[config.mk]
export PLATFORM = asap7
export DESIGN_NAME = seg_scan
export DESIGN_NICKNAME = d
export VERILOG_FILES = /design/src/rtl/seg_scan.sv
export SDC_FILE = /design/constraint.sdc
export NUM_CORES = 1
export LEC_CHECK = 0
export BUFFER_PORTS_ARGS = -buffer_cell BUFx2_ASAP7_75t_R
export CORE_AREA = 3 3 12.3 12.5
export CORNER = BC
export CTS_CLUSTER_DIAMETER = 15
export DETAILED_ROUTE_END_ITERATION = 7
export DIE_AREA = 0 0 15.3 15.5
export PLACE_DENSITY = 0.65
export SYNTH_ARGS = -nofsm -noshare
export SYNTH_HDL_FRONTEND = slang
export SYNTH_SLANG_ARGS = --single-unit
[constraint.sdc]
# times in ps, capacitances in fF
create_clock -name clk -period 443 [get_ports clk]
set_input_delay 88.6 -clock clk [delete_from_list [all_inputs] [get_ports clk]]
set_output_delay 88.6 -clock clk [all_outputs]
set_load 5 [all_outputs]
[src/rtl/seg_scan.sv]
// seg_scan: time-multiplexed driver for an 8-digit, common-anode, 7-segment display.
//
// Two-state scanner. In BLANK every anode is off for exactly BLANK_CYC cycles.
// It then enters SHOW and drives one digit until the next refresh tick.
// On SHOW entry the digit's nibble, decimal point, blank and blink bits and the
// blink phase are captured. The outputs stay fixed until the next tick.
// All outputs come straight from flops.
//
// Ports:
//   clk         system clock, rising edge
//   rst_n       asynchronous active-low reset
//   tick        refresh strobe; advances to the next digit (ignored in BLANK)
//   digits      eight hex nibbles, digit k in [4k+3:4k]
//   dp_en       per-digit decimal point request, active-high
//   blank_mask  per-digit force-off, active-high
//   blink_mask  per-digit blink enable, active-high
//   blink_tick  toggles the blink phase
//   an          anode enables, active-low
//   seg         cathodes {g,f,e,d,c,b,a}, active-low
//   dp          decimal-point cathode, active-low
//   digit_idx   digit being shown, or the one about to be shown
module seg_scan #(
  parameter int unsigned BLANK_CYC = 4
) (
  input  logic        clk,
  input  logic        rst_n,
  input  logic        tick,
  input  logic [31:0] digits,
  input  logic [7:0]  dp_en,
  input  logic [7:0]  blank_mask,
  input  logic [7:0]  blink_mask,
  input  logic        blink_tick,
  output logic [7:0]  an,
  output logic [6:0]  seg,
  output logic        dp,
  output logic [2:0]  digit_idx
);

  typedef enum logic [0:0] {StShow, StBlank} state_e;

  localparam logic [7:0] CntLast = 8'(BLANK_CYC - 1);

  state_e     state_q;
  logic [7:0] cnt_q;
  logic [2:0] idx_q;
  logic       phase_q;
  logic [7:0] an_q;
  logic [6:0] seg_q;
  logic       dp_q;

  logic [3:0] nibble;
  logic [6:0] seg_dec;
  logic       digit_off;
  logic [7:0] an_sel;

  assign nibble    = digits[{idx_q, 2'b00} +: 4];
  // Masked or in the "off" half of a blink: keep anodes off but still decode seg.
  assign digit_off = blank_mask[idx_q] | (blink_mask[idx_q] & phase_q);
  assign an_sel    = 8'hFF ^ (8'h01 << idx_q);

  always_comb begin
    seg_dec = 7'h7F;
    unique case (nibble)
      4'h0: seg_dec = 7'h40;
      4'h1: seg_dec = 7'h79;
      4'h2: seg_dec = 7'h24;
      4'h3: seg_dec = 7'h30;
      4'h4: seg_dec = 7'h19;
      4'h5: seg_dec = 7'h12;
      4'h6: seg_dec = 7'h02;
      4'h7: seg_dec = 7'h78;
      4'h8: seg_dec = 7'h00;
      4'h9: seg_dec = 7'h10;
      4'hA: seg_dec = 7'h08;
      4'hB: seg_dec = 7'h03;
      4'hC: seg_dec = 7'h46;
      4'hD: seg_dec = 7'h21;
      4'hE: seg_dec = 7'h06;
      4'hF: seg_dec = 7'h0E;
      default: seg_dec = 7'h7F;
    endcase
  end

  always_ff @(posedge clk or negedge rst_n) begin
    if (!rst_n) begin
      state_q <= StBlank;
      cnt_q   <= 8'd0;
      idx_q   <= 3'd0;
      phase_q <= 1'b0;
      an_q    <= 8'hFF;
      seg_q   <= 7'h7F;
      dp_q    <= 1'b1;
    end else begin
      // Phase runs in any state; it is only sampled on SHOW entry.
      if (blink_tick) phase_q <= ~phase_q;
      unique case (state_q)
        StShow: begin
          if (tick) begin
            state_q <= StBlank;
            idx_q   <= idx_q + 3'd1;
            cnt_q   <= 8'd0;
            an_q    <= 8'hFF;
            seg_q   <= 7'h7F;
            dp_q    <= 1'b1;
          end
        end
        StBlank: begin
          if (cnt_q == CntLast) begin
            state_q <= StShow;
            cnt_q   <= 8'd0;
            an_q    <= digit_off ? 8'hFF : an_sel;
            seg_q   <= seg_dec;
            dp_q    <= ~dp_en[idx_q];
          end else begin
            cnt_q <= cnt_q + 8'd1;
          end
        end
        default: state_q <= StBlank;
      endcase
    end
  end

  assign an        = an_q;
  assign seg       = seg_q;
  assign dp        = dp_q;
  assign digit_idx = idx_q;

endmodule
==> results of run 1 <==
## registers in the layout, indices dropped and copies added (netlist names)
name	count
an	8
cnt_q	8
seg	7
digit_idx	3
dp	1
phase_q	1
state_q	1
## worst paths after layout
check / to / slack [ps] / cells after the start
setup / recovery: seg[0]$_DFFE_PN1P_ / 162 / 8
hold / removal: seg[4]$_DFFE_PN1P_ / 39 / 1
setup reg to reg: seg[0]$_DFFE_PN1P_ / 162 / 8
hold reg to reg: seg[4]$_DFFE_PN1P_ / 39 / 1
max in group asynchronous: dp$_DFFE_PN1P_ / 322 / 1
min in group asynchronous: cnt_q[3]$_DFFE_PN0P_ / 68 / 1
## cells by family after synthesis
kind of cell / after synthesis
and+or+nand+nor: 100
AOI/OAI and AO/OA: 76
DFF: 29
buffers and inverters: 45
other: 1
xor gates and xnor gates: 4
## final cells by class
type | count | area (um^2) | area share [%]
multi-input cells | 180 | 19.2 | 46.1
flip-flops and latches | 29 | 11.0 | 26.4
repair buffers | 79 | 5.77 | 13.9
well taps | 68 | 1.98 | 4.76
inverters | 32 | 1.49 | 3.57
tie cells | 29 | 1.27 | 3.04
clock buffers | 8 | 0.948 | 2.27
## synth_stat cells (3+ instances only)
master / instances
OA211x2: 6
BUFx2: 3
OR2x2: 12
AOI22x1: 5
OA222x2: 3
BUFx3: 3
OA21x2: 16
AND2x4: 3
OA22x2: 3
INVx1: 29
AND3x1: 7
NAND2x1: 22
AOI221x1: 3
OR3x1: 9
NOR2x1: 13
AO21x1: 27
AND2x2: 23
XNOR2x2: 3
OAI21x1: 3
DFFASRHQNx1: 29
BUFx6f: 5
## cell usage in the layout, fill, tap and decap left out, types with 2 or more instances in the layout
cell type     n
BUFx2        83
INVx1        29
DFFASRHQNx1  29
TIEHIx1      29
AO21x1       27
AND2x2       23
NAND2x1      22
OA21x2       16
NOR2x1       13
OR2x2        12
OR3x1         9
AND3x1        7
OA211x2       6
AOI22x1       5
XNOR2x2       3
AOI221x1      3
OA22x2        3
OA222x2       3
AND2x4        3
OAI21x1       3
INVx2         2
AOI21x1       2
NOR3x1        2
OR3x2         2
AO222x2       2
BUFx8         2
## through the flow
| step | worst slack (ps) | instance area, um^2 | util [%] | cells | hold WS, ps |
|---|---|---|---|---|---|
| floorplan | 206 | 34.4 | - | 283 | 37.2 |
| global placement | 166 | 40.7 | 48.0 | 417 | 38.5 |
| detailed placement | 164 | 40.7 | 48.0 | 417 | 38.9 |
| CTS | 161 | 41.7 | 49.2 | 425 | 39.0 |
| global route | 152 | 41.7 | 49.2 | 425 | 40.8 |
| finish | 162 | 41.7 | 49.2 | 425 | 39.2 |
## critical path, cell delays in order (launching register included)
cell and delay (ps):
DFFASRHQNx1 42, BUFx3 30, INVx2 32, OR3x2 37
OA21x2 20, AND4x1 37, AND2x2 29, AO222x2 29
OA21x2 17
## per-layer routing
layer | vias to the layer above | part of all wire [%] | wire length, um | track usage, %
M7 | - | 0 | 0 | 0
M6 | 0 | 0 | 0 | 0
M5 | 2 | 9.6 | 84 | 2.83
M4 | 54 | 19 | 170 | 4.40
M3 | 156 | 40 | 354 | 7.40
M2 | 1362 | 30 | 266 | 7.49
M1 | 1036 | - | - | -
## report_power, final
part	switching [mW]	internal, mW	total (mW)
clock	0.0349	0.0505	0.0853
combinational	0.314	0.285	0.599
sequential	0.0574	0.150	0.208
total	0.407	0.485	0.892
==> flow_metrics.py, run 1 <==
metrics = {
    "status": {
        "status": "finished clean",
    },
    "pwr": {
        "ir_drop_uv": 4460,
        "p_total_mw": 0.892,
        "leakagePower_nw": 24.0,
        "power_density_nw_per_um2": 21400,
    },
    "global_route": {
        "grt_usage_pct": 4.41,
        "grt_max_degree": 30,
        "grt_first_pass_wirelength_mm": 1.32,
        "overflow": 0,
        "grt_pass1_vias": 2585,
    },
    "yosys": {
        "synth_cells": 255,
        "synth_seq_cells": 29,
        "avgSynthCellArea_um2": 0.130,
        "synth-xor-area-share_pct": 1.98,
        "synth_warnings": 1,
        "synthDistinctLibCells": 43,
        "synth_simple_gate_area_share_pct": 29.2,
        "ys.flop_type": "DFFASRHQNx1",
        "synth_top_cell_by_area": "DFFASRHQNx1",
        "synth_compound_area_share_pct": 26.8,
        "async_reset_ff_share_pct": 100,
        "synth_area_um2": 33.2,
        "synth_top_area_share_pct": 33.1,
        "synth_comb_area_leader": "simple AND/OR/NAND/NOR gates",
        "synth_area_leaders": "DFFASRHQNx1, AO21x1, AND2x2, NAND2x1, OA21x2",
        "synth_fa_ha_area_share_pct": 0,
        "seq_area_frac_synth_pct": 33.1,
    },
    "timing": {
        "final_max_slew_viol_count": 0,
        "finalCritPeriodShare_pct": 63.3,
        "min_period_ps": 281,
        "finalHoldViolations": 0,
        "max_freq_mhz": 3560,
        "rsz0062_at_grt": "false",
        "fin_skew_ps": 2.79,
        "setup-tns-final_ps": 0,
        "setup_viol": 0,
        "tightest_slew_ps": 119,
        "max-slew-margin-rel_pct": 62.8,
    },
    "floorplanning": {
        "fp.dieArea_um2": 237,
        "die_w_um": 15.3,
        "initial_core_util_pct": 39.1,
        "fp.dieH_um": 15.5,
        "num_io_pins": 79,
        "row_count": 34,
        "core-area_um2": 84.8,
    },
    "worst_setup_path": {
        "cp.arrival_ps": 314,
        "required_ps": 477,
        "critPathKind": "reg2reg",
        "end_kind": "flop",
        "critPathLaunchType": "flop",
        "worstSetupStartpoint": "digit_idx[1]$_DFFE_PN0P_",
        "path_max_fanout": 25,
        "timing.rr.start": "digit_idx[1]$_DFFE_PN0P_",
    },
    "clock_tree": {
        "cts_tree": "done",
        "cts_buffers": 5,
        "clk_path_buf_depth": 2,
        "cts-root-buf": "BUFx2",
        "h-tree-depth": 2,
        "cts_setup_buffers": 0,
        "clock_sinks": 29,
        "post_cts_resized": 0,
        "worstSkewPairLatency_ps": 37,
        "hold_buffers": 0,
        "cts.clk_slew.worst_paths_ps": 21,
    },
    "route": {
        "routed_wl_um": 875,
        "vias_per_cell": 6.14,
        "firstDrtPassIters": 4,
        "vias": 2610,
        "wl_per_cell_um": 2.06,
        "drt-initial-drc-count": 27,
        "drt.antenna.violating_nets": 0,
        "remaining_drc_errors": 0,
    },
    "place": {
        "portBuffers": 78,
        "dpl.hpwl_um": 738,
        "gp_congestion": 0.551,
    },
    "finish": {
        "layout.nets": 416,
        "area_growth_pct": 25.6,
        "final.fill_count": 486,
        "antennaDiodeCount": 0,
        "layout-drive-gt1-share_pct": 47.1,
    },
    "run": {
        "maxCapViolCount": 0,
    },
    "hold_path": {
        "hp-class": "reg2reg",
        "hp-start": "seg[4]$_DFFE_PN1P_",
    },
}
(Power assumes the default switching activity.)
==> inputs of run 2 (changes only) <==
==> config.mk (replaced) <==
export PLATFORM = asap7
export DESIGN_NAME = seg_scan
export DESIGN_NICKNAME = d
export VERILOG_FILES = /design/src/rtl/seg_scan.sv
export SDC_FILE = /design/constraint.sdc
export NUM_CORES = 1
export LEC_CHECK = 0
export ABC_AREA = 1
export BUFFER_PORTS_ARGS = -buffer_cell BUFx2_ASAP7_75t_R
export CORE_AREA = 3 3 12.8 13
export CORNER = BC
export CTS_CLUSTER_DIAMETER = 15
export DETAILED_ROUTE_END_ITERATION = 7
export DIE_AREA = 0 0 15.8 16
export PLACE_DENSITY = 0.67
export SYNTH_ARGS = -nofsm -noshare
export SYNTH_HDL_FRONTEND = slang
export SYNTH_SLANG_ARGS = --single-unit
==> constraint.sdc (replaced) <==
# times in ps, capacitances in fF
create_clock -name clk -period 255 [get_ports clk]
set_input_delay 51 -clock clk [delete_from_list [all_inputs] [get_ports clk]]
set_output_delay 51 -clock clk [all_outputs]
set_load 5 [all_outputs]
==> run 2 against run 1 <==
  * Critical path depth is the same
  * Final cell count grew 15%
  * Via count grew 9.3%
  * Core utilization shrank 0.15 points
  * Hold slack lost 12 ps
  * First-iteration DRC count shrank 19%
  * Wire length grew 1.4%
  * Clock power grew 71%
  * Clock skew shrank 0.094 ps
  * Setup slack lost 140 ps
  * Clock-buffer cell count shrank 1
  * Non-clock buffer count grew 7
  * Largest power group unchanged
==> flow_metrics.py, run 2 <==
metrics = {
    "status": {
        "status": "finished clean",
    },
    "place": {
        "pre_cts_slack_ps": 29.8,
        "dpl.cell_count": 481,
        "gp_congestion": 0.531,
        "dpl.hpwl_um": 776,
        "portBuffers": 78,
    },
    "timing": {
        "max_freq_mhz": 4260,
        "min_period_ps": 235,
        "setup_viol": 0,
        "setup_slack_ps": 20.2,
        "rsz0062_at_grt": "false",
        "setup-tns-final_ps": 0,
        "finalHoldViolations": 0,
        "tightest_slew_ps": 122,
        "final_max_slew_viol_count": 0,
        "fin_skew_ps": 2.70,
        "max-slew-margin-rel_pct": 61.8,
        "finalCritPeriodShare_pct": 92.1,
    },
    "yosys": {
        "synthDistinctLibCells": 31,
        "synth_top_cell_by_area": "DFFASRHQNx1",
        "synth_warnings": 1,
        "synth_seq_cells": 29,
        "synth_top_area_share_pct": 29.6,
        "synth_area_leaders": "DFFASRHQNx1, AOI21x1, OAI21x1, NAND2x1, NOR2x1",
        "ys.flop_type": "DFFASRHQNx1",
        "seq_area_frac_synth_pct": 29.6,
        "synth_cells": 308,
        "avgSynthCellArea_um2": 0.121,
        "synth_area_um2": 37.2,
        "synth.most_common_cell": "INVx1",
        "ys_top_cells_by_count": "INVx1, AOI21x1, NAND2x1",
        "async_reset_ff_share_pct": 100,
    },
    "floorplanning": {
        "core-area_um2": 95.0,
        "die_w_um": 15.8,
        "num_io_pins": 79,
        "row_count": 36,
        "fp.dieH_um": 16,
        "fp.dieArea_um2": 253,
        "initial_core_util_pct": 39.1,
    },
    "route": {
        "vias": 2853,
        "wl_per_cell_um": 1.81,
        "routed_wl_um": 887,
        "remaining_drc_errors": 0,
        "firstDrtPassIters": 4,
        "drt.antenna.violating_nets": 0,
        "vias_per_cell": 5.83,
        "drt-initial-drc-count": 22,
    },
    "clock_tree": {
        "cts.clk_slew.worst_paths_ps": 22,
        "clock_sinks": 29,
        "hold_buffers": 0,
        "worstSkewPairLatency_ps": 37,
        "cts_setup_buffers": 0,
        "cts_buffers": 5,
        "clk_path_buf_depth": 2,
        "cts-root-buf": "BUFx2",
        "post_cts_resized": 0,
        "cts_tree": "done",
        "h-tree-depth": 2,
    },
    "global_route": {
        "grt_max_degree": 30,
        "grt_pass1_vias": 2892,
        "grt_usage_pct": 4.35,
        "overflow": 0,
        "grt_first_pass_wirelength_mm": 1.44,
    },
    "finish": {
        "area_growth_pct": 25.2,
        "layout-drive-gt1-share_pct": 30.5,
        "antennaDiodeCount": 0,
        "mostFrequentLayoutCells": "BUFx2, INVx1, AOI21x1",
        "final.fill_count": 530,
        "final_common_cell": "BUFx2",
        "layout.nets": 476,
        "finalNonFillerCells": 489,
    },
    "worst_setup_path": {
        "cp.arrival_ps": 259,
        "path_max_fanout": 28,
        "required_ps": 279,
        "critPathLaunchType": "flop",
        "end_kind": "flop",
        "critPathKind": "reg2reg",
    },
    "run": {
        "maxCapViolCount": 0,
    },
    "pwr": {
        "ir_drop_uv": 9790,
        "p_total_mw": 1.59,
        "leakagePower_nw": 25.1,
        "power_density_nw_per_um2": 34200,
    },
    "hold_path": {
        "hp-class": "in2reg",
    },
}
==> run 2: cell count changes in the layout (fill, tap and decap cells not counted), sizes merged, moves of 7 or more <==
cell | before | now
AOI21 | 2 | 41
INV | 32 | 57
OAI21 | 3 | 25
AO21 | 27 | 6
NOR2 | 14 | 32
NAND2 | 22 | 35
AND2 | 26 | 14
OR2 | 13 | 1
AO22 | 1 | 12
OA21 | 16 | 6
OR3 | 11 | 3
AND3 | 8 | 15
==> run 2: power by group <==
group	switching [mW]	internal, mW	total [mW]
Sequential	0.0474	0.244	0.291
Clock	0.0644	0.0815	0.146
Combinational	0.745	0.412	1.16
Total	0.857	0.737	1.59
==> run 2: cell type report <==
class	count	area (um^2)	share of cell area (%)
inverter	56	2.51	5.39
clock buffer	7	0.831	1.79
clock inverter	1	0.0875	0.188
timing repair buffer	86	6.44	13.8
multi-input combinational	209	22.3	47.9
tap	72	2.10	4.51
sequential	29	11.0	23.6
tie	29	1.27	2.72
==> run 2: final timing paths <==
path	slack [ps]	start	cells after the start	endpoint
max	20	digit_idx[0]$_DFFE_PN0P_	8	seg[5]$_DFFE_PN1P_
min	27	blink_tick	2	phase_q$_DFFE_PN0P_
max reg2reg	20	digit_idx[0]$_DFFE_PN0P_	8	seg[5]$_DFFE_PN1P_
min reg2reg	40	an[3]$_DFFE_PN1P_	1	an[3]$_DFFE_PN1P_
max in group asynchronous	171	rst_n	1	an[3]$_DFFE_PN1P_
min in group asynchronous	32	rst_n	1	cnt_q[5]$_DFFE_PN0P_
==> run 2: worst max-delay path, cell delays in order (launching register included) <==
cell and delay (ps):
DFFASRHQNx1 48, BUFx6f 25, NOR2x1 38, AOI22x1 18, AOI21x1 14, NOR2x2 19, INVx2 15, OR3x1 24
AOI21x1 9
==> run 2: metal layers <==
metal | vias to the layer above | wire, um | track usage [%]
M4 | 31 | 182 | 4.63
M1 | 1185 | - | -
M6 | 0 | 0 | 0
M3 | 152 | 352 | 7.18
M7 | - | 0 | 0
M5 | 0 | 54 | 1.91
M2 | 1485 | 297 | 8.05
==> run 2: cells by family after synthesis <==
logic type / share of synthesized area [%]
flip-flops: 29.6
AND/OR/NAND/NOR: 27.2
AO/OA/AOI/OAI: 31.1
other: 0.118
XOR/XNOR: 1.73
buffers and inverters: 10.3
==> run 2: per-stage QoR <==
step	area, um^2	util, %	hold WS [ps]
5_1_grt	46.6	49.0	24.9
2_1_floorplan	38.4	-	25.2
3_5_place_dp	45.6	48.0	39.3
4_1_cts	46.6	49.0	25.9
3_3_place_gp	45.6	48.0	39.7
6_report	46.6	49.0	27.2
